===== config.mk =====
export PLATFORM = asap7
export DESIGN_NAME = fifo_ctrl
export DESIGN_NICKNAME = d
export VERILOG_FILES = /design/src/rtl/fifo_ctrl_pkg.sv /design/src/rtl/fifo_ctrl_out_buf.sv /design/src/rtl/fifo_ctrl.sv
export SDC_FILE = /design/constraint.sdc
export NUM_CORES = 1
export LEC_CHECK = 0
export BUFFER_PORTS_ARGS = -buffer_cell BUFx2_ASAP7_75t_R
export CAP_MARGIN = 20
export CORE_MARGIN = 1.5
export CORE_UTILIZATION = 57
export CORNER = BC
export CTS_BUF_LIST = BUFx8_ASAP7_75t_R
export DETAILED_ROUTE_END_ITERATION = 10
export GPL_TIMING_DRIVEN = 1
export PLACE_DENSITY = 0.9
export REMOVE_ABC_BUFFERS = 1
export SYNTH_ARGS = -nofsm -noshare
export SYNTH_HDL_FRONTEND = slang
export SYNTH_SLANG_ARGS = --single-unit

===== constraint.sdc =====
# times in ps, capacitances in fF
create_clock -name clock -period 510 [get_ports clock]
set_input_delay 102 -clock clock [delete_from_list [all_inputs] [get_ports clock]]
set_output_delay 102 -clock clock [all_outputs]
set_load 1 [all_outputs]

===== src/rtl/fifo_ctrl_pkg.sv =====
// Shared constants and width helpers for the fifo_ctrl RAM front-end.
package fifo_ctrl_pkg;

    localparam int unsigned FIFO_BUF_DEPTH = 2;
    localparam int unsigned BUF_COUNT_BITS = $clog2(FIFO_BUF_DEPTH + 1);

    // Pointers carry one extra wrap bit above the RAM address.
    function automatic int unsigned ptr_bits(input int unsigned address_bits);
        return address_bits + 1;
    endfunction

    // Total occupancy reaches 2**address_bits + FIFO_BUF_DEPTH.
    function automatic int unsigned count_bits(input int unsigned address_bits);
        return address_bits + 2;
    endfunction

endpackage


===== src/rtl/fifo_ctrl_out_buf.sv =====
// Two-entry output buffer: absorbs RAM read data and presents a stable head word.
module fifo_ctrl_out_buf
    import fifo_ctrl_pkg::*;
#(
    parameter int unsigned DATA_BITS = 8
) (
    input  logic                      clock,
    input  logic                      reset,
    input  logic                      capture,
    input  logic [DATA_BITS-1:0]      capture_data,
    input  logic                      ready,
    output logic                      valid,
    output logic [DATA_BITS-1:0]      data,
    output logic [BUF_COUNT_BITS-1:0] level
);

    logic [DATA_BITS-1:0]      head;
    logic [DATA_BITS-1:0]      tail;
    logic [DATA_BITS-1:0]      head_next;
    logic [DATA_BITS-1:0]      tail_next;
    logic [BUF_COUNT_BITS-1:0] level_next;
    logic [BUF_COUNT_BITS-1:0] level_after_pop;
    logic                      pop;

    assign valid = (level != '0);
    assign pop   = valid & ready;
    assign data  = head;

    // Pop shifts tail into head; a capture lands in the first free slot after the pop.
    always_comb begin
        head_next       = head;
        tail_next       = tail;
        level_after_pop = level - BUF_COUNT_BITS'(pop);
        level_next      = level_after_pop + BUF_COUNT_BITS'(capture);
        if (pop) begin
            head_next = tail;
        end
        if (capture) begin
            if (level_after_pop == '0) begin
                head_next = capture_data;
            end else begin
                tail_next = capture_data;
            end
        end
    end

    always_ff @(posedge clock) begin
        if (reset) begin
            level <= '0;
            head  <= '0;
            tail  <= '0;
        end else begin
            level <= level_next;
            head  <= head_next;
            tail  <= tail_next;
        end
    end

endmodule


===== src/rtl/fifo_ctrl.sv =====
// FIFO controller driving a dual-port RAM, with a 2-entry buffer hiding read latency.
module fifo_ctrl
    import fifo_ctrl_pkg::*;
#(
    parameter int unsigned ADDRESS_BITS = 4,
    parameter int unsigned DATA_BITS    = 8
) (
    input  logic                                clock,
    input  logic                                reset,
    input  logic                                in_valid,
    output logic                                in_ready,
    input  logic [DATA_BITS-1:0]                in_data,
    output logic                                out_valid,
    input  logic                                out_ready,
    output logic [DATA_BITS-1:0]                out_data,
    output logic [count_bits(ADDRESS_BITS)-1:0] count,
    output logic                                write,
    output logic [ADDRESS_BITS-1:0]             address_in,
    output logic [ADDRESS_BITS-1:0]             address_out,
    output logic [DATA_BITS-1:0]                data_in,
    input  logic [DATA_BITS-1:0]                data_out
);

    localparam int unsigned PW       = ptr_bits(ADDRESS_BITS);
    localparam int unsigned CW       = count_bits(ADDRESS_BITS);
    localparam int unsigned DEPTH    = 1 << ADDRESS_BITS;
    localparam int unsigned OCC_BITS = BUF_COUNT_BITS + 1;

    logic [PW-1:0]             wr_ptr;
    logic [PW-1:0]             rd_ptr;
    logic [PW-1:0]             wr_ptr_next;
    logic [PW-1:0]             rd_ptr_next;
    logic [PW-1:0]             ram_count;
    logic [PW-1:0]             ram_count_next;
    logic                      inflight;
    logic                      push;
    logic                      pop;
    logic                      issue;
    logic [OCC_BITS-1:0]       occupancy;
    logic [BUF_COUNT_BITS-1:0] buf_level;
    logic [BUF_COUNT_BITS-1:0] buf_level_next;
    logic [CW-1:0]             count_next;

    // Words committed to RAM but not yet issued; the wrap bit separates full from empty.
    assign ram_count = wr_ptr - rd_ptr;

    assign in_ready    = !reset && (ram_count < PW'(DEPTH));
    assign push        = in_valid & in_ready;
    assign pop         = out_valid & out_ready;
    assign write       = push;
    assign address_in  = wr_ptr[ADDRESS_BITS-1:0];
    assign address_out = rd_ptr[ADDRESS_BITS-1:0];
    assign data_in     = in_data;

    // Only issue a read when its data is guaranteed a buffer slot on arrival.
    assign occupancy = OCC_BITS'(buf_level) + OCC_BITS'(inflight);
    assign issue     = (ram_count != '0)
                    && (occupancy < OCC_BITS'(FIFO_BUF_DEPTH) + OCC_BITS'(pop));

    always_comb begin
        wr_ptr_next    = wr_ptr + PW'(push);
        rd_ptr_next    = rd_ptr + PW'(issue);
        ram_count_next = wr_ptr_next - rd_ptr_next;
        buf_level_next = buf_level + BUF_COUNT_BITS'(inflight) - BUF_COUNT_BITS'(pop);
        count_next     = CW'(ram_count_next) + CW'(issue) + CW'(buf_level_next);
    end

    always_ff @(posedge clock) begin
        if (reset) begin
            wr_ptr   <= '0;
            rd_ptr   <= '0;
            inflight <= 1'b0;
            count    <= '0;
        end else begin
            wr_ptr   <= wr_ptr_next;
            rd_ptr   <= rd_ptr_next;
            inflight <= issue;
            count    <= count_next;
        end
    end

    fifo_ctrl_out_buf #(
        .DATA_BITS (DATA_BITS)
    ) u_out_buf (
        .clock        (clock),
        .reset        (reset),
        .capture      (inflight),
        .capture_data (data_out),
        .ready        (out_ready),
        .valid        (out_valid),
        .data         (out_data),
        .level        (buf_level)
    );

endmodule


Yosys cells after proc, flatten, opt, wreduce, memory -nomap -nowiden:

Index checks and enable logic that the tools add are counted.

* add/subtract/negate cells: 12
* magnitude comparators: 2
* muxes and demuxes: 3
* bitwise operators: 3
* reduce and logical (&&, ||, !) cells: 7

Operator list (number)
* two-way mux 8 bit: 3
* adder 5 x 1 -> 5 bit: 2
* subtractor 5 bit: 2
* adder 5 x 1 -> 6 bit: 1
* adder 6 x 2 -> 6 bit: 1
* less-than comparator 5 bit, second input constant: 1
* nonzero test 5 bit: 1
* adder 2 x 1 -> 2 bit: 2
* subtractor 2 x 1 -> 2 bit: 2
* adder 2 x 1 -> 3 bit: 1
* adder 2 x 1 -> 3 bit, first input constant: 1
* less-than comparator 3 bit: 1
* AND 1 bit: 2
* logical AND 1 bit: 2
* logical NOT 2 bit: 1
* AND reduction 2 bit: 1
* nonzero test 2 bit: 1
* logical NOT 1 bit: 1
* NOT 1 bit: 1

* register bits after elaboration: 35
* input bits: 20
* output and inout bits: 33

Longest topological paths before layout:

* depth in word-level cells: 9
* depth in mapped cells: 16

Hierarchy:

From an unflattened synthesis, not the netlist that was laid out.

* cells, all modules: 269
* area total of the unflattened synthesis: 34.409 sq um

Modules (own cells, without submodules)
* fifo_ctrl: times used 1, cells each 170, area each 20.937 sq um, seq. area each 4.957 sq um
* fifo_ctrl_out_buf: times used 1, cells each 99, area each 13.472 sq um, seq. area each 5.249 sq um

Worst setup path after synthesis:

Ideal clock, no wire load.

* kind: register to register
* start: reg rd_ptr[3]
* end: reg count[4]
* library setup time: 15.1 ps
* data arrival time: 391.0 ps
* data required time: 494.9 ps
* slack: 104.0 ps
* cell stages (with the launch flop): 15
* path buffers: 0
* clock period less this slack: 406.0 ps
* cell sequence: DFFHQNx1 > XNOR2x1 > NAND2x2 > OA31x2 > AO211x2 > AND3x1 > XNOR2x2 > AND2x2 > FAx1 > FAx1 > NOR2x1 > INVx1 > OR5x1 > AOI21x1 > OA21x2

* word-level cells in the longest chain between the ends: 8

RTL lines
* from (decl): RTL line fifo_ctrl.sv:30 `logic [PW-1:0] rd_ptr;`
* from (signal assigned): RTL line fifo_ctrl.sv:76 `rd_ptr <= rd_ptr_next;`
* subtractor 5 bit: RTL line fifo_ctrl.sv:45 `assign ram_count = wr_ptr - rd_ptr;`
* less-than comparator 5 bit: RTL line fifo_ctrl.sv:47 `assign in_ready = !reset && (ram_count < PW'(DEPTH));`
* logical AND 1 bit: RTL line fifo_ctrl.sv:47
* AND 1 bit: RTL line fifo_ctrl.sv:48 `assign push = in_valid & in_ready;`
* via write: RTL line fifo_ctrl.sv:17 `output logic write,`
* adder 5 x 1 -> 5 bit: RTL line fifo_ctrl.sv:61 `wr_ptr_next = wr_ptr + PW'(push);`
* subtractor 5 bit: RTL line fifo_ctrl.sv:63 `ram_count_next = wr_ptr_next - rd_ptr_next;`
* adder 5 x 1 -> 6 bit: RTL line fifo_ctrl.sv:65 `count_next = CW'(ram_count_next) + CW'(issue) + CW'(buf_level_next);`
* adder 6 x 2 -> 6 bit: RTL line fifo_ctrl.sv:65
* to (signal assigned): RTL line fifo_ctrl.sv:78 `count <= count_next;`
* to (decl): RTL line fifo_ctrl.sv:16 `output logic [count_bits(ADDRESS_BITS)-1:0] count,`

The timed path passes the listed nets, and every way through them passes these cells.
A chain may end at the register's enable or synchronous reset.

Final worst setup path:

* start: reg wr_ptr[3]
* end: reg count[4]

* word-level cells in the longest chain between the ends: 8

RTL lines
* from (decl): RTL line fifo_ctrl.sv:29 `logic [PW-1:0] wr_ptr;`
* from (signal assigned): RTL line fifo_ctrl.sv:75 `wr_ptr <= wr_ptr_next;`
* subtractor 5 bit: RTL line fifo_ctrl.sv:45
* less-than comparator 5 bit: RTL line fifo_ctrl.sv:47
* logical AND 1 bit: RTL line fifo_ctrl.sv:47
* AND 1 bit: RTL line fifo_ctrl.sv:48
* adder 5 x 1 -> 5 bit: RTL line fifo_ctrl.sv:61
* subtractor 5 bit: RTL line fifo_ctrl.sv:63
* adder 5 x 1 -> 6 bit (*): RTL line fifo_ctrl.sv:65
* adder 6 x 2 -> 6 bit (*): RTL line fifo_ctrl.sv:65

Mark *: on every way between the ends. The rest lies on a longest branch, timed or not.

==> results by group <==
Power
  • PD cells: 15,520 nW/um^2
  • Peak VDD IR: 0.003447 V
  • Power consumption: 0.5536 mW
  • Static Leakage: 23.47 nW

Global route
  • First-pass GRT wire length: 923 um
  • Total gr overflow: 0
  • Vias in the first global route: 2,106
  • Largest net degree at the start of global routing: 23
  • Gr usage total: 6.332%

CTS
  • Clk Tree Root Cell: BUFx8
  • CTS tree: done
  • Max Buffers Root-to-Sink: 2
  • # hold bufs at CTS: 0
  • Post_cts resized: 0
  • TritonCTS buffer count: 5
  • CTS clk-pin slew, worst paths: 12 ps
  • Clock Latency Late Sink: 36 ps
  • Clock Sinks: 35
  • Post-CTS Setup Bufs: 0
  • H-tree Lvls: 2

Placed design
  • IO Port Bufs: 36
  • RePlAce Congestion: 0.5191
  • Placed wire-length estimate: 427.7 um

Cells and area
  • Diodes inserted: 0
  • Share of post-route cells with drive strength above 1: 42.81%
  • Area occupied by multi-input gates: 18.34 sq um
  • FILL cells: 280
  • Nets: 308
  • Area Overhead vs Synth: 10.47%
  • Storage element area: 10.21 sq um

Critical path
  • Class of the most critical setup path: register to register
  • Worst Setup End Kind: register
  • Flop2flop setup slack: 78 ps
  • Worst EP arrival: 463 ps
  • Reg2Reg Depth: 14
  • Crit Reg-Reg Endpoint: count[4]
  • Critical Path RT: 541 ps
  • Critical Path Source Type: register
  • CP Cell Sequence: XNOR2x1 > NAND2x2 > OA31x2 > AO211x2 > AND3x1 > XNOR2x2 > AND2x2 > FAx1 > FAx1 > NOR2x1 > INVx1 > OR5x1 > AND3x1 > OA21x2
  • Worst path slowest cell: FAx1
  • Delay-heaviest family, CP: simple AND/OR/NAND/NOR gates
  • Worst path max stage delay: 62 ps
  • Buf+Inv Stages, Crit Path: 1
  • CP Max Fanout: 7
  • Worst r2r src: wr_ptr[3]

Detailed routing
  • Vias post-DR: 2,154
  • M2 WL: 211 um
  • First drt pass iteration count: 2
  • M3 wire len: 268 um
  • M4 wire length: 46 um
  • Final wirelength: 555 um
  • Via density: 6.354
  • DR DRC count: 0
  • ANT nets after route: 0
  • Starting DRT DRC Count: 17
  • Avg WL per Cell: 1.637 um

Yosys
  • Synth top area share: 31.60%
  • Syn. warnings: 1
  • Yosys cell types: 39
  • Seq/Total Area, Yosys: 31.60%
  • Top post-synthesis cells by count: DFFHQNx1, INVx1, BUFx2
  • Async S/R FF share, synth: 0%
  • Area of the mapped netlist: 32.30 sq um
  • Cell count after synthesis: 266
  • Area contributors post-synth: DFFHQNx1, NAND2x1, BUFx2, OA21x2, XNOR2x2
  • Largest area contributor in the netlist: DFFHQNx1
  • Most frequent cell after synthesis: DFFHQNx1
  • Post-Syn Area per Cell: 0.1214 sq um
  • Number of synthesized register bits: 35
  • Main synth FF type: DFFHQNx1

Timing
  • Max Freq: 2317 MHz
  • Slew @ Worst Pin: 60.15 ps
  • Final Hold Vio Count: 0
  • Period utilization: 84.62%
  • Slew headroom: 81.20%
  • Setup TNS Final: 0 ps
  • Unrepaired setup endpoints after global routing: false
  • Fin crit period: 431.5 ps
  • Final Slew Violations: 0
  • Clk_skew: 1.744 ps
  • Count of endpoints failing setup in the final report: 0

Floorplan
  • Die Ht: 10.53 um
  • Cell Rows: 27
  • # IOs: 53
  • Initial core utilization: 59.02%
  • CORE AREA: 54.72 sq um
  • Chip width: 10.53 um
  • Die Area: 110.8 sq um

Hold path
  • Hold EP: u_out_buf.tail[0]
  • Hold Path Origin: u_out_buf.tail[0]
  • Worst hold stages: 2
  • Min-Delay Path Class: register to register

Run status
  • Outcome: finished, final reports clean

Flow run
  • Max_cap viols: 0
-- per-layer routing --
| layer | track usage [%] | vias to the layer above | share of wire [%] |
|---|---|---|---|
| M1 | - | 883 | - |
| M5 | 2.039 | 8 | 4.3 |
| M6 | 0.5777 | 0 | 0.54 |
| M3 | 12.84 | 116 | 48 |
| M7 | 0 | - | 0 |
| M4 | 2.519 | 33 | 8.3 |
| M2 | 12.96 | 1114 | 38 |
-- cells in the final DEF (no fill, tap or decap), drive strengths merged, types with 7 or more instances in the layout --
cell type	n
BUF	43
INV	40
DFFHQN	35
NAND2	22
NOR2	18
OA21	17
AND2	16
AND3	16
AO21	14
OA211	12
XNOR2	12
OR3	7
-- per-stage QoR --
stage / cell area, sq um / utilization [%] / std cells / hold WS (ps) / setup slack, ps
global placement: 34.61 / 63.26 / 331 / 55.60 / 78.20
detailed placement: 34.61 / 63.26 / 331 / 55.66 / 70.76
CTS: 35.68 / 65.20 / 339 / 56.49 / 81.16
finish: 35.68 / 65.20 / 339 / 56.59 / 78.46
floorplan: 30.24 / - / 239 / 54.73 / 95.89
global route: 35.68 / 65.20 / 339 / 57.27 / 66.15
-- flip-flops by register name, indices dropped and copies added (netlist names) --
register,flops
count,6
u_out_buf.level,2
u_out_buf.data,8
inflight,1
wr_ptr,5
u_out_buf.tail,8
rd_ptr,5
-- power breakdown --
| group | leakage (nW) | internal [mW] | switching (mW) |
|---|---|---|---|
| Clock | 0.875 | 0.0468 | 0.0386 |
| Sequential | 5.72 | 0.144 | 0.0148 |
| Combinational | 16.9 | 0.165 | 0.144 |
| Total | 23.5 | 0.356 | 0.198 |
-- kinds of logic after synthesis --
kind of cell    Yosys count  synth area share (%)
fa+ha+maj                 4                 2.528
xor+xnor                 18                 9.029
buf+inv                  64                 11.60
flops                    35                 31.60
simple gates             88                 24.83
compound gates           57                 20.41
-- how the worst max path moves through the flow --
stage,slack (ps),cells past startpoint,endpoint,startpoint
after floorplan,96,14,count[4],wr_ptr[3]
after global placement,78,13,count[4],out_ready
after detailed placement,71,13,count[4],out_ready
after CTS,81,14,count[4],wr_ptr[3]
after global routing,66,14,count[4],wr_ptr[3]
final,78,14,count[4],wr_ptr[3]
-- tightest hold or removal path, cell delays in order (launching register included) --
cell and delay, ps:
DFFHQNx1 38, NAND2x1 7, OA211x2 23
-- area by class of cell --
cell class | instances | share of cell area (%)
Timing Repair Buffer | 38 | 7.846
Inverter | 37 | 4.740
Sequential cell | 35 | 28.61
Clock buffer | 5 | 2.452
Multi-Input combinational cell | 167 | 51.41
Clock inverter | 3 | 0.5313
Tap cell | 54 | 4.414
No activity file was read; power rests on OpenSTA's default activity.
